The PDK used here is IHP SG13G2 with a modified .lib file: the timing, capacitance and power values were changed, while the .lef, .gds and wire RC files are unchanged. All results below are for the modified .lib, and differ from what the original PDK gives.

==> src/rtl/regfile_pkg.sv <==
// Shared register-file types and constants.
package regfile_pkg;

  localparam int unsigned NUM_REGS = 32;
  localparam int unsigned DATA_W   = 32;
  localparam int unsigned ADDR_W   = 5;
  localparam int unsigned ZERO_REG = 31;

  typedef logic [DATA_W-1:0] reg_word_t;
  typedef reg_word_t reg_bank_t [NUM_REGS-1:0];

  // Number of set bits in a busy vector; result fits 0..NUM_REGS.
  function automatic logic [ADDR_W:0] popcount(input logic [NUM_REGS-1:0] v);
    logic [ADDR_W:0] n;
    n = '0;
    for (int unsigned i = 0; i < NUM_REGS; i++) begin
      n = n + {{ADDR_W{1'b0}}, v[i]};
    end
    return n;
  endfunction

endpackage

==> src/rtl/decoder5_32.sv <==
// 5-bit address plus enable to 32-bit one-hot decoder.
module decoder5_32
  import regfile_pkg::*;
(
  input  logic [ADDR_W-1:0]   addr,
  input  logic                en,
  output logic [NUM_REGS-1:0] onehot
);

  // One bit set at addr when enabled, otherwise all zero.
  always_comb begin
    onehot = '0;
    if (en) onehot[addr] = 1'b1;
  end

endmodule

==> src/rtl/reg_bank_scoreboard.sv <==
// 32x32 register storage with per-register busy scoreboard; register 31 reads as zero.
module reg_bank_scoreboard
  import regfile_pkg::*;
(
  input  logic                clk,
  input  logic                reset,
  input  logic                wr_en,
  input  logic [ADDR_W-1:0]   wr_addr,
  input  logic [DATA_W-1:0]   wr_data,
  input  logic                issue_en,
  input  logic [ADDR_W-1:0]   issue_addr,
  output reg_bank_t           regs,
  output logic [NUM_REGS-1:0] busy,
  output logic [ADDR_W:0]     busy_count
);

  localparam logic [NUM_REGS-1:0] LIVE_MASK = ~(NUM_REGS'(1) << ZERO_REG);

  logic [NUM_REGS-1:0] wr_sel;
  logic [NUM_REGS-1:0] issue_sel;
  logic [NUM_REGS-1:0] busy_next;

  decoder5_32 u_wr_dec (
    .addr   (wr_addr),
    .en     (wr_en),
    .onehot (wr_sel)
  );

  decoder5_32 u_issue_dec (
    .addr   (issue_addr),
    .en     (issue_en),
    .onehot (issue_sel)
  );

  // Next scoreboard state: clear on writeback, set on issue (set wins), zero reg never busy.
  always_comb begin
    busy_next = ((busy & ~wr_sel) | issue_sel) & LIVE_MASK;
  end

  // Register storage; the zero register is only ever loaded with zero.
  always_ff @(posedge clk) begin
    for (int unsigned i = 0; i < NUM_REGS; i++) begin
      if (reset) begin
        regs[i] <= '0;
      end else if (wr_sel[i] && (i != ZERO_REG)) begin
        regs[i] <= wr_data;
      end
    end
  end

  // Scoreboard and its population count, both registered from the same next state.
  always_ff @(posedge clk) begin
    if (reset) begin
      busy       <= '0;
      busy_count <= '0;
    end else begin
      busy       <= busy_next;
      busy_count <= popcount(busy_next);
    end
  end

endmodule

==> config.mk <==
export PLATFORM = ihp-sg13g2
export DESIGN_NAME = reg_bank_scoreboard
export DESIGN_NICKNAME = d
export VERILOG_FILES = /design/src/rtl/regfile_pkg.sv /design/src/rtl/decoder5_32.sv /design/src/rtl/reg_bank_scoreboard.sv
export SDC_FILE = /design/constraint.sdc
export NUM_CORES = 2
export LEC_CHECK = 0
export BUFFER_PORTS_ARGS = -buffer_cell sg13g2_buf_1
export CELL_PAD_IN_SITES_DETAIL_PLACEMENT = 0
export CELL_PAD_IN_SITES_GLOBAL_PLACEMENT = 1
export CORE_MARGIN = 20
export CORE_UTILIZATION = 30
export CTS_CLUSTER_DIAMETER = 80
export DETAILED_ROUTE_END_ITERATION = 16
export LIB_FILES = /design/modified/sg13g2_stdcell_typ_1p20V_25C.lib
export PLACE_DENSITY_LB_ADDON = 0.1
export SLEW_MARGIN = 15
export SYNTH_ARGS = -nofsm -noshare
export SYNTH_HDL_FRONTEND = slang
export SYNTH_SLANG_ARGS = --single-unit
==> constraint.sdc <==
create_clock -name clk -period 9.22 [get_ports clk]
set_clock_uncertainty 0.05 [all_clocks]
set_input_delay 0.922 -clock clk [delete_from_list [all_inputs] [get_ports clk]]
set_output_delay 0.922 -clock clk [all_outputs]
set_load 0.1 [all_outputs]
==> ihp-sg13g2_excerpts/config.mk <==
# From ihp-sg13g2/config.mk (excerpt)
# The design's config.mk overrides what is set with ?=.
export DONT_USE_CELLS += \
sg13g2_lgcp_1 \
sg13g2_sighold \
sg13g2_slgcp_1 \
sg13g2_dfrbp_2
export IO_PLACER_V ?= Metal2
export IO_PLACER_H ?= Metal3
export CORE_MARGIN ?= 17.5
export PLACE_DENSITY ?= 0.65
export MIN_ROUTING_LAYER    ?= Metal2
export MAX_ROUTING_LAYER    ?= Metal5
==> ihp-sg13g2_excerpts/tech.lef <==
# From ihp-sg13g2/lef/sg13g2_tech.lef (excerpt)
LAYER Metal1
  TYPE ROUTING ;
  DIRECTION HORIZONTAL ;
  PITCH 0.42 ;
  WIDTH 0.16 ;
END Metal1
LAYER Metal2
  TYPE ROUTING ;
  DIRECTION VERTICAL ;
  PITCH 0.48 ;
  WIDTH 0.20 ;
END Metal2
LAYER Metal3
  TYPE ROUTING ;
  DIRECTION HORIZONTAL ;
  PITCH 0.42 ;
  WIDTH 0.20 ;
END Metal3
LAYER Metal4
  TYPE ROUTING ;
  DIRECTION VERTICAL ;
  PITCH 0.48 ;
  WIDTH 0.20 ;
END Metal4
LAYER Metal5
  TYPE ROUTING ;
  DIRECTION HORIZONTAL ;
  PITCH 0.42 ;
  WIDTH 0.20 ;
END Metal5
# From ihp-sg13g2/lef/sg13g2_stdcell.lef (excerpt)
SITE CoreSite
  CLASS CORE ;
  SIZE 0.48 BY 3.78 ;
END CoreSite
==> ihp-sg13g2_excerpts/setRC.tcl <==
# From ihp-sg13g2/setRC.tcl (excerpt)
# kohm/um and pF/um, for estimates until the routed wires are extracted.
set_layer_rc -layer Metal2 -resistance 2.53519E-03 -capacitance 1.69121E-04
set_layer_rc -layer Metal3 -resistance 1.54329E-03 -capacitance 1.82832E-04
set_layer_rc -layer Metal4 -resistance 6.31424E-04 -capacitance 1.66454E-04
set_layer_rc -layer Metal5 -resistance 6.84051E-04 -capacitance 8.57431E-05
set_wire_rc -signal -resistance 2.07259E-03 -capacitance 1.73072E-04
set_wire_rc -clock -resistance 2.48603E-03 -capacitance 1.44812E-04
==> ihp-sg13g2_excerpts/modified/cells.lib <==
/* modified .lib: these are not the original PDK's values */
/* Excerpt of the modified library that the flow read. Cells: for some kinds of gate, the type with
   the most total area after synthesis. It also covers part of the worst setup path after synthesis.
   Some of that path's arcs have their delay table, with only the index points near the path's slews
   and loads. Of an arc's conditions, only those that set its delay on the path are kept. The other
   tables are samples, cut to their first index points. Everything else is left out. */
/* /design/modified/sg13g2_stdcell_typ_1p20V_25C.lib (modified) */
library (sg13g2_stdcell_typ_1p20V_25C) {
  delay_model : table_lookup;
  capacitive_load_unit (1,pf);
  leakage_power_unit : "1pW";
  time_unit : "1ns";
  voltage_unit : "1V";
  nom_voltage : 1.2;
  power_lut_template (POWER_7x7ds1) {
    variable_1 : input_transition_time;
    variable_2 : total_output_net_capacitance;
  }
  lu_table_template (TIMING_DELAY_7x7ds1) {
    variable_1 : input_net_transition;
    variable_2 : total_output_net_capacitance;
  }
  power_lut_template (passive_POWER_7x1ds1) {
    variable_1 : input_transition_time;
  }
  cell (sg13g2_a21oi_1) {
    area : 9.072;
    cell_leakage_power : 121.346;
    pin (Y) {
      direction : "output";
      function : "!((A1*A2)+B1)";
      max_capacitance : 0.3;
      internal_power () {
        related_pin : "B1";
        rise_power (POWER_7x7ds1) {
          index_1 ("0.0186, 0.0966, 0.174");
          index_2 ("0.001, 0.0234, 0.039");
          values ( \
            "0.00169768, 0.0020364, 0.00200516", \
            "0.00165268, 0.00184801, 0.00188437", \
            "0.00176926, 0.00179006, 0.0018351" \
          );
        }
      }
    }
    pin (A1) {
      direction : "input";
      capacitance : 0.00271253;
      rise_capacitance : 0.00268733;
      fall_capacitance : 0.00273773;
    }
    pin (A2) {
      direction : "input";
      capacitance : 0.00274454;
      rise_capacitance : 0.00278624;
      fall_capacitance : 0.00270284;
    }
    pin (B1) {
      direction : "input";
      capacitance : 0.00259046;
      rise_capacitance : 0.00265392;
      fall_capacitance : 0.00252701;
    }
  }
  cell (sg13g2_a22oi_1) {
    area : 10.8486;
    pin (Y) {
      direction : "output";
      function : "!((A1*A2)+(B1*B2))";
      max_capacitance : 0.3;
      timing () {
        related_pin : "A2";
        timing_sense : negative_unate;
        timing_type : combinational;
        when : "(A1 * B1)";
        cell_rise (TIMING_DELAY_7x7ds1) {
          index_1 ("0.0186, 0.0966");
          index_2 ("0.001, 0.0234");
          values ( \
            "0.071214, 0.222917", \
            "0.106067, 0.262103" \
          );
        }
      }
    }
    pin (A1) {
      direction : "input";
      capacitance : 0.00279325;
      rise_capacitance : 0.00277251;
      fall_capacitance : 0.00281399;
    }
    pin (A2) {
      direction : "input";
      capacitance : 0.00278612;
      rise_capacitance : 0.00283235;
      fall_capacitance : 0.0027399;
    }
    pin (B1) {
      direction : "input";
      capacitance : 0.00273408;
      rise_capacitance : 0.00285754;
      fall_capacitance : 0.00261063;
    }
    pin (B2) {
      direction : "input";
      capacitance : 0.00271385;
      rise_capacitance : 0.00277091;
      fall_capacitance : 0.0026568;
    }
  }
  cell (sg13g2_and2_1) {
    area : 9.072;
    cell_leakage_power : 189.902;
    pin (X) {
      direction : "output";
      function : "(A*B)";
      max_capacitance : 0.3;
      timing () {
        related_pin : "A";
        timing_sense : positive_unate;
        timing_type : combinational;
        cell_rise (TIMING_DELAY_7x7ds1) {
          index_1 ("0.0186, 0.0966, 0.174");
          index_2 ("0.001, 0.0234, 0.039");
          values ( \
            "0.0583418, 0.118872, 0.157331", \
            "0.0866687, 0.148056, 0.186447", \
            "0.105258, 0.167372, 0.205962" \
          );
        }
      }
    }
    pin (A) {
      direction : "input";
      capacitance : 0.00239001;
      rise_capacitance : 0.00239171;
      fall_capacitance : 0.0023883;
    }
    pin (B) {
      direction : "input";
      capacitance : 0.00238395;
      rise_capacitance : 0.00243413;
      fall_capacitance : 0.00233378;
    }
  }
  cell (sg13g2_buf_1) {
    area : 7.2576;
    cell_leakage_power : 152.237;
    pin (X) {
      direction : "output";
      function : "A";
      max_capacitance : 0.3;
    }
    pin (A) {
      direction : "input";
      capacitance : 0.00196915;
      rise_capacitance : 0.00199468;
      fall_capacitance : 0.00194362;
    }
  }
  cell (sg13g2_buf_4) {
    area : 14.5152;
    pin (X) {
      direction : "output";
      function : "A";
      max_capacitance : 1.2;
      timing () {
        related_pin : "A";
        timing_sense : positive_unate;
        timing_type : combinational;
        cell_fall (TIMING_DELAY_7x7ds1) {
          index_1 ("0.0966, 0.174, 0.3294");
          index_2 ("0.001, 0.0936");
          values ( \
            "0.146772, 0.242631", \
            "0.183052, 0.281977", \
            "0.234677, 0.340722" \
          );
        }
      }
    }
    pin (A) {
      direction : "input";
      capacitance : 0.00322087;
      rise_capacitance : 0.0033575;
      fall_capacitance : 0.00308425;
    }
  }
  cell (sg13g2_dfrbpq_1) {
    area : 48.9888;
    cell_leakage_power : 546.252;
    pin (Q) {
      direction : "output";
      function : "IQ";
      max_capacitance : 0.3;
      timing () {
        related_pin : "CLK";
        timing_sense : non_unate;
        timing_type : rising_edge;
        cell_rise (TIMING_DELAY_7x7ds1) {
          index_1 ("0.0186, 0.0966, 0.174");
          index_2 ("0.001, 0.0234, 0.039");
          values ( \
            "0.15006, 0.212694, 0.254277", \
            "0.186128, 0.249314, 0.291009", \
            "0.21077, 0.27384, 0.315524" \
          );
        }
      }
    }
    pin (CLK) {
      direction : "input";
      capacitance : 0.00240962;
      rise_capacitance : 0.00258333;
      fall_capacitance : 0.00220696;
      internal_power () {
        rise_power (passive_POWER_7x1ds1) {
          index_1 ("0.0186, 0.0966, 0.174");
          values ( \
            "0.00883744, 0.0085284, 0.00854952" \
          );
        }
      }
    }
    pin (D) {
      direction : "input";
      capacitance : 0.00123507;
      rise_capacitance : 0.00122629;
      fall_capacitance : 0.00124386;
    }
    pin (RESET_B) {
      direction : "input";
      capacitance : 0.00442539;
      rise_capacitance : 0.00443403;
      fall_capacitance : 0.00441819;
    }
    ff (IQ,IQN) {
      clear : "RESET_B'";
      clocked_on : "CLK";
      next_state : "D";
    }
  }
  cell (sg13g2_inv_1) {
    area : 5.4432;
    cell_leakage_power : 99.5451;
    pin (Y) {
      direction : "output";
      function : "!(A)";
      max_capacitance : 0.3;
      timing () {
        related_pin : "A";
        timing_sense : negative_unate;
        timing_type : combinational;
        cell_rise (TIMING_DELAY_7x7ds1) {
          index_1 ("0.0186, 0.0966, 0.174");
          index_2 ("0.001, 0.0234");
          values ( \
            "0.0176856, 0.0730113", \
            "0.0342567, 0.109546", \
            "0.042535, 0.138486" \
          );
        }
      }
    }
    pin (A) {
      direction : "input";
      capacitance : 0.00229396;
      rise_capacitance : 0.00233536;
      fall_capacitance : 0.00225257;
    }
  }
  cell (sg13g2_mux2_1) {
    area : 18.144;
    cell_leakage_power : 263.583;
    pin (X) {
      direction : "output";
      function : "(!S*A0)+(S*A1)";
      max_capacitance : 0.3;
      timing () {
        related_pin : "S";
        timing_sense : negative_unate;
        timing_type : combinational;
        when : "(A0 * !A1)";
        cell_fall (TIMING_DELAY_7x7ds1) {
          index_1 ("0.0966, 0.174, 0.3294");
          index_2 ("0.001, 0.0234");
          values ( \
            "0.21327, 0.295116", \
            "0.23965, 0.32135", \
            "0.27749, 0.359306" \
          );
        }
      }
    }
    pin (A0) {
      direction : "input";
      capacitance : 0.00247469;
      rise_capacitance : 0.00251248;
      fall_capacitance : 0.00243689;
    }
    pin (A1) {
      direction : "input";
      capacitance : 0.0025673;
      rise_capacitance : 0.00260494;
      fall_capacitance : 0.00252966;
    }
    pin (S) {
      direction : "input";
      capacitance : 0.00449478;
      rise_capacitance : 0.00453597;
      fall_capacitance : 0.00445359;
    }
  }
  cell (sg13g2_nand2_1) {
    area : 7.2576;
    cell_leakage_power : 113.744;
    pin (Y) {
      direction : "output";
      function : "!(A*B)";
      max_capacitance : 0.3;
      internal_power () {
        related_pin : "B";
        rise_power (POWER_7x7ds1) {
          index_1 ("0.0186, 0.0966, 0.174");
          index_2 ("0.001, 0.0234");
          values ( \
            "0.0012468, 0.0013411", \
            "0.00114929, 0.00125409", \
            "0.00122365, 0.00121467" \
          );
        }
      }
    }
    pin (A) {
      direction : "input";
      capacitance : 0.00259734;
      rise_capacitance : 0.00263488;
      fall_capacitance : 0.0025598;
    }
    pin (B) {
      direction : "input";
      capacitance : 0.00268031;
      rise_capacitance : 0.00278643;
      fall_capacitance : 0.00257418;
    }
  }
  cell (sg13g2_nand4_1) {
    area : 10.8864;
    pin (Y) {
      direction : "output";
      function : "!(A*B*C*D)";
      max_capacitance : 0.3;
      timing () {
        related_pin : "D";
        timing_sense : negative_unate;
        timing_type : combinational;
        cell_fall (TIMING_DELAY_7x7ds1) {
          index_1 ("0.0186, 0.0966");
          index_2 ("0.001, 0.0234, 0.039");
          values ( \
            "0.104525, 0.328721, 0.483133", \
            "0.13708, 0.365381, 0.520248" \
          );
        }
      }
    }
    pin (A) {
      direction : "input";
      capacitance : 0.00258393;
      rise_capacitance : 0.00261222;
      fall_capacitance : 0.00255562;
    }
    pin (B) {
      direction : "input";
      capacitance : 0.00270931;
      rise_capacitance : 0.00279628;
      fall_capacitance : 0.00262232;
    }
    pin (C) {
      direction : "input";
      capacitance : 0.00272616;
      rise_capacitance : 0.00282458;
      fall_capacitance : 0.00262775;
    }
    pin (D) {
      direction : "input";
      capacitance : 0.00269941;
      rise_capacitance : 0.00280914;
      fall_capacitance : 0.00258968;
    }
  }
  cell (sg13g2_nor2_1) {
    area : 7.2576;
    cell_leakage_power : 101.996;
    pin (Y) {
      direction : "output";
      function : "!(A+B)";
      max_capacitance : 0.3;
    }
    pin (A) {
      direction : "input";
      capacitance : 0.0026758;
      rise_capacitance : 0.00265072;
      fall_capacitance : 0.00270088;
    }
    pin (B) {
      direction : "input";
      capacitance : 0.00256877;
      rise_capacitance : 0.00263364;
      fall_capacitance : 0.0025039;
    }
  }
  cell (sg13g2_nor2b_2) {
    area : 12.7008;
    pin (Y) {
      direction : "output";
      function : "!(A+!B_N)";
      max_capacitance : 0.6;
      timing () {
        related_pin : "B_N";
        timing_sense : positive_unate;
        timing_type : combinational;
        cell_rise (TIMING_DELAY_7x7ds1) {
          index_1 ("0.0186, 0.0966");
          index_2 ("0.001, 0.0468");
          values ( \
            "0.0848419, 0.231101", \
            "0.125911, 0.272297" \
          );
        }
      }
    }
    pin (A) {
      direction : "input";
      capacitance : 0.00499105;
      rise_capacitance : 0.00512862;
      fall_capacitance : 0.00485349;
    }
    pin (B_N) {
      direction : "input";
      capacitance : 0.00235881;
      rise_capacitance : 0.00239802;
      fall_capacitance : 0.00231961;
    }
  }
  cell (sg13g2_o21ai_1) {
    area : 9.072;
    cell_leakage_power : 162.099;
    pin (Y) {
      direction : "output";
      function : "!((A1+A2)*B1)";
      max_capacitance : 0.3;
      timing () {
        related_pin : "A1";
        timing_sense : negative_unate;
        timing_type : combinational;
        cell_rise (TIMING_DELAY_7x7ds1) {
          index_1 ("0.0966, 0.174");
          index_2 ("0.001, 0.0234, 0.039");
          values ( \
            "0.157325, 0.422453, 0.600059", \
            "0.187909, 0.468212, 0.646468" \
          );
        }
      }
    }
    pin (A1) {
      direction : "input";
      capacitance : 0.00266352;
      rise_capacitance : 0.0027367;
      fall_capacitance : 0.00259035;
    }
    pin (A2) {
      direction : "input";
      capacitance : 0.00263907;
      rise_capacitance : 0.00278676;
      fall_capacitance : 0.00249139;
    }
    pin (B1) {
      direction : "input";
      capacitance : 0.00253561;
      rise_capacitance : 0.0026067;
      fall_capacitance : 0.00246452;
    }
  }
  cell (sg13g2_or2_1) {
    area : 9.072;
    cell_leakage_power : 194.173;
    pin (X) {
      direction : "output";
      function : "(A+B)";
      max_capacitance : 0.3;
      timing () {
        related_pin : "A";
        timing_sense : positive_unate;
        timing_type : combinational;
        cell_rise (TIMING_DELAY_7x7ds1) {
          index_1 ("0.0186, 0.0966");
          index_2 ("0.001, 0.0234, 0.039");
          values ( \
            "0.0586214, 0.127235, 0.172405", \
            "0.0972716, 0.166429, 0.211655" \
          );
        }
      }
    }
    pin (A) {
      direction : "input";
      capacitance : 0.00167875;
      rise_capacitance : 0.00167232;
      fall_capacitance : 0.00168517;
    }
    pin (B) {
      direction : "input";
      capacitance : 0.00156204;
      rise_capacitance : 0.00159729;
      fall_capacitance : 0.00152678;
    }
  }
  cell (sg13g2_tiehi) {
    area : 7.2576;
    cell_leakage_power : 114.39;
    pin (L_HI) {
      direction : "output";
      function : "1";
    }
  }
  cell (sg13g2_xnor2_1) {
    area : 14.5152;
    cell_leakage_power : 297.994;
    pin (Y) {
      direction : "output";
      function : "!(A^B)";
      max_capacitance : 0.3;
    }
    pin (A) {
      direction : "input";
      capacitance : 0.0053407;
      rise_capacitance : 0.00537223;
      fall_capacitance : 0.00530917;
    }
    pin (B) {
      direction : "input";
      capacitance : 0.00483389;
      rise_capacitance : 0.00485413;
      fall_capacitance : 0.00481366;
    }
  }
  cell (sg13g2_xor2_1) {
    area : 14.5152;
    pin (X) {
      direction : "output";
      function : "(A^B)";
      max_capacitance : 0.3;
      timing () {
        related_pin : "A";
        timing_sense : positive_unate;
        timing_type : combinational;
        when : "!B";
        cell_rise (TIMING_DELAY_7x7ds1) {
          index_1 ("0.0186, 0.0966");
          index_2 ("0.001, 0.0234");
          values ( \
            "0.0883575, 0.252937", \
            "0.133703, 0.29745" \
          );
        }
      }
    }
    pin (A) {
      direction : "input";
      capacitance : 0.00545801;
      rise_capacitance : 0.00552297;
      fall_capacitance : 0.00539304;
    }
    pin (B) {
      direction : "input";
      capacitance : 0.00487883;
      rise_capacitance : 0.00495593;
      fall_capacitance : 0.00480173;
    }
  }
}
(results with the modified .lib)
---- Use of the excerpt's cells after synthesis ----
cells by type
  cell type                      number  area of all instances (um^2)
  dfrbpq_1                       1028    50360.5
  nand2_1                        2023    14682.1
  a21oi_1                        1011    9171.8
  buf_1                          546     3962.6
  nor2_1                         94      682.2
  xnor2_1                        43      624.2
  a22oi_1                        33      358.0
  buf_4                          21      304.8
  nand4_1                        18      196.0
  o21ai_1                        21      190.5
  and2_1                         16      145.2
  xor2_1                         10      145.2
  or2_1                          9       81.6
  mux2_1                         4       72.6
  inv_1                          12      65.3
  nor2b_2                        3       38.1
  tiehi                          1       7.3
  types not in the excerpt (20)  161     1961.4
  total                          5054    83049.3

---- Cell delays on the worst setup path before layout ----
No wires, ideal clock.
start of the path
  path kind ............................... in2reg
  input arrival ........................... 0.9220 ns
arcs
  cell type  pins      transitions   input transition (ns)  fanout  output load (pF)  arc delay (ns)
  buf_8      A to X    rise to rise  0.0000                 8       0.0243            0.0822
  nor2b_2    B_N to Y  rise to rise  0.0364                 1       0.0076            0.1152
  buf_8      A to X    rise to rise  0.0560                 8       0.0224            0.1212
  nand4_1    D to Y    rise to fall  0.0388                 1       0.0031            0.1339
  buf_4      A to X    fall to fall  0.0979                 6       0.0137            0.1606
  a22oi_1    A2 to Y   fall to rise  0.0416                 1       0.0076            0.1264
  buf_8      A to X    rise to rise  0.1363                 8       0.0216            0.1684
  xnor2_1    B to Y    rise to rise  0.0438                 1       0.0048            0.1108
  xnor2_1    B to Y    rise to rise  0.0916                 1       0.0076            0.1455
  buf_8      A to X    rise to rise  0.1248                 7       0.0256            0.1654
  xor2_1     A to X    rise to rise  0.0457                 4       0.0147            0.2049
  xnor2_1    B to Y    rise to rise  0.1838                 1       0.0076            0.1770
  buf_8      A to X    rise to rise  0.1434                 8       0.0236            0.1730
  nor4_1     D to Y    rise to fall  0.0457                 1       0.0051            0.0488
  nor4_2     A to Y    fall to rise  0.0671                 4       0.0127            0.2129
  mux2_1     S to X    rise to fall  0.1826                 1       0.0027            0.2478
  nor4_1     A to Y    fall to rise  0.0428                 1       0.0048            0.1832
  xnor2_1    B to Y    rise to fall  0.1589                 2       0.0079            0.1435
  o21ai_1    A1 to Y   fall to rise  0.0993                 1       0.0034            0.1864
  buf_4      A to X    rise to rise  0.1253                 4       0.0162            0.2003
  a21oi_2    B1 to Y   rise to fall  0.0560                 2       0.0076            0.0452
  nor4_2     C to Y    fall to rise  0.0770                 1       0.0024            0.1273
  a21o_1     B1 to X   rise to rise  0.0952                 1       0.0012            0.1010
at the end point
  arrival ................................. 4.3029 ns
  data required time ...................... 9.0568 ns
  setup slack ............................. 4.7539 ns

(results with the modified .lib)
==> results.ini <==
[sta]
drv_slew = 0
setup_viol = 0
rsz0062_at_grt = no
fin_crit_ns = 5.78
relSlewSlack_pct = 48.6
period_share_pct = 62.7
drv_fanout = 3
hold_violations = 0
worst_slew_pin_slew_ns = 1.29
setup_tns_ns = 0
fmax_mhz = 173

[hold_path]
worstHoldStart = regs[867]$_SDFFE_PP0P_
hold_path.class = reg2reg

[clock_network]
cts_root_buf = buf_16
cts_num_sinks = 1028
tritoncts = done
cts_inserted_buffers = 186
clkLatencyLatePin_ns = 0.64
clkTransAtPathRegs_ns = 0.04
cts.htree.levels = 5
cts_setup_buffers = 0
max-clock-path-buffers = 4
ctsHoldBuffers = 0
cts_resized = 0

[detailed_routing]
drtIter0Drc = 2114
remaining_drc_errors = 0
wl_metal2_um = 154000
wl_metal3_um = 149000
wl_metal4_um = 6010
via_per_inst = 5.53
routed_wl_um = 310000
num_vias = 41000
postRouteAntennaNets = 0
avgRoutedWirePerCell_um = 41.8
dr.pass1.iters = 5

[setup_path]
reg2reg_from = busy[21]$_SDFF_PP0_
crit_type = in2reg
crit_start = wr_addr[1]
start_kind = input port
endpoint_kind = register
crit_fanout = 8
crit_arrival_ns = 6.26
cp.required_ns = 9.70

[floorplanning]
pin_count = 1108
dieArea_um2 = 321000
fp.dieW_um = 566
tap_cells = 0
initial_core_util_pct = 30.3
rows = 138
core_area_um2 = 274000
die_height_um = 566

[power_and_ir_drop]
power_density_nw_per_um2 = 94.4
p_leak_nw = 20500
peakVddDrop_v = 0.00780

[global_routing]
antenna_found_initial = 5
globalRouteOverflowTotal = 0
grt_first_pass_wirelength_um = 417000
grt_pass1_vias = 42100
grt_start_max_net_pins = 17
track_usage_pct = 12.1

[synth]
synthCells = 5054
ys.flop_type = dfrbpq_1
synth_top_area_share_pct = 60.6
syn_area_per_cell_um2 = 16.4
synth_top_area_cell = dfrbpq_1
synth_cell_type_count = 37
yosysMostFrequentCell = nand2_1
netlist_top_cells_area = dfrbpq_1 61%, nand2_1 18%, a21oi_1 11%, buf_1 4.8%, nor2_1 0.82%
ys_ff_latch = 1028
yosys-top-cells-count = 2,023 x nand2_1, 1,028 x dfrbpq_1, 1,011 x a21oi_1, 546 x buf_1, 94 x nor2_1
synth_area_um2 = 83100
yosys_warnings = 1
seq_area_frac_synth_pct = 60.6

[flow_run]
cap_violations = 0

[placement]
place_hpwl_um = 253000
portBuffers = 1073
place_area_um2 = 98000
gp_congestion = 0.605

[finish]
area_growth_pct = 29.2
nFillCells = 17400
fin_area_um2 = 107000
fin_util_pct = 39.1
drive_gt1_share_pct = 3.08
fin_nets = 7417

[run_status]
status = finished with violations
violations = max-fanout violations

## metal layers
layer	part of all wire (%)	vias up	track usage, %
Metal1	-	20600	-
Metal2	50	19700	27.7
Metal3	48	620	21.2
Metal4	1.9	8	0.163
Metal5	0.0084	-	0
## power by group
group | internal, mW | switching, mW
registers | 4.85 | 0.0172
logic | 0.0669 | 0.404
clock network | 3.33 | 1.43
total | 8.25 | 1.85
## registers in the layout (all words and copies together), names as in the netlist
register    count
busy           31
busy_count      5
regs          992
## path summary, 6_finish.rpt
path | endpoint | slack [ns] | depth (start not counted)
worst max register to register | busy_count[4]$_SDFF_PP0_ | 5.20 | 14
worst max-delay path | busy_count[4]$_SDFF_PP0_ | 3.44 | 19
worst min register to register | regs[867]$_SDFFE_PP0P_ | 0.25 | 2
worst min-delay path | regs[867]$_SDFFE_PP0P_ | 0.25 | 2
## critical path, cell delays in order
cell and delay [ns]:
buf_1 0.19, buf_1 0.30, buf_1 0.25, nor2b_2 0.25, nand3_1 0.53, a22oi_1 0.50, xnor2_1 0.23, xnor2_1 0.40
xor2_1 0.37, xnor2_1 0.46, nor3_1 0.17, nor4_2 0.27, mux2_1 0.27, nor4_1 0.17, xnor2_1 0.16, o21ai_1 0.42
a21oi_2 0.12, nor4_2 0.16, a21o_1 0.11
## cell type report
| class | count | area (um^2) | share of cell area, % |
|---|---|---|---|
| flip-flops and latches | 1028 | 50400 | 46.9 |
| multi-input cells | 3395 | 27600 | 25.7 |
| repair buffers | 1686 | 12200 | 11.4 |
| clock buffers | 205 | 9150 | 8.53 |
| tie cells | 1062 | 7710 | 7.19 |
| clock inverters | 17 | 114 | 0.107 |
| inverters | 12 | 65.3 | 0.0609 |
| diodes | 6 | 32.7 | 0.0304 |
## cell families (layout without fill, tap and decap cells)
family | count (synthesis) | in the layout | synth area share, %
AND/OR/NAND/NOR | 2252 | 2252 | 20.2
AO/OA/AOI/OAI | 1086 | 1086 | 12.1
flip-flops | 1028 | 1028 | 60.6
buffers and inverters | 629 | 1920 | 6.10
XOR/XNOR | 53 | 53 | 0.926
multiplexers | 4 | 4 | 0.0874
other | 2 | 1068 | 0.0175
## stage by stage
stage / setup WS [ns] / total power, mW / std cells / hold WS (ns)
2_1_floorplan: 4.75 / 5.25 / 6114 / 0.508
3_3_place_gp: 3.01 / 5.40 / 7183 / 0.241
3_5_place_dp: 2.87 / 5.40 / 7183 / 0.246
4_1_cts: 3.67 / 10.1 / 7405 / 0.256
5_1_grt: 3.15 / 10.4 / 7405 / 0.267
6_report: 3.44 / 10.1 / 7411 / 0.252
## cells in the final DEF, fill, tap and decap left out, types with 7 or more instances in the layout
| cell type | n |
|---|---|
| buf_8 | 7 |
| xnor2_1 | 43 |
| nor2b_1 | 8 |
| o21ai_1 | 21 |
| buf_16 | 198 |
| and2_1 | 16 |
| nand2b_1 | 15 |
| a21o_1 | 9 |
| a22oi_1 | 33 |
| tiehi | 1028 |
| nand4_1 | 18 |
| a221oi_1 | 10 |
| or2_1 | 9 |
| nor3_1 | 16 |
| xor2_1 | 10 |
| nor2_1 | 94 |
| nand3_1 | 23 |
| a21oi_1 | 1011 |
| buf_1 | 1686 |
| inv_2 | 9 |
| inv_1 | 19 |
| tielo | 34 |
| dfrbpq_1 | 1028 |
| nand2_1 | 2023 |
Power figures use the tool's default switching activity.
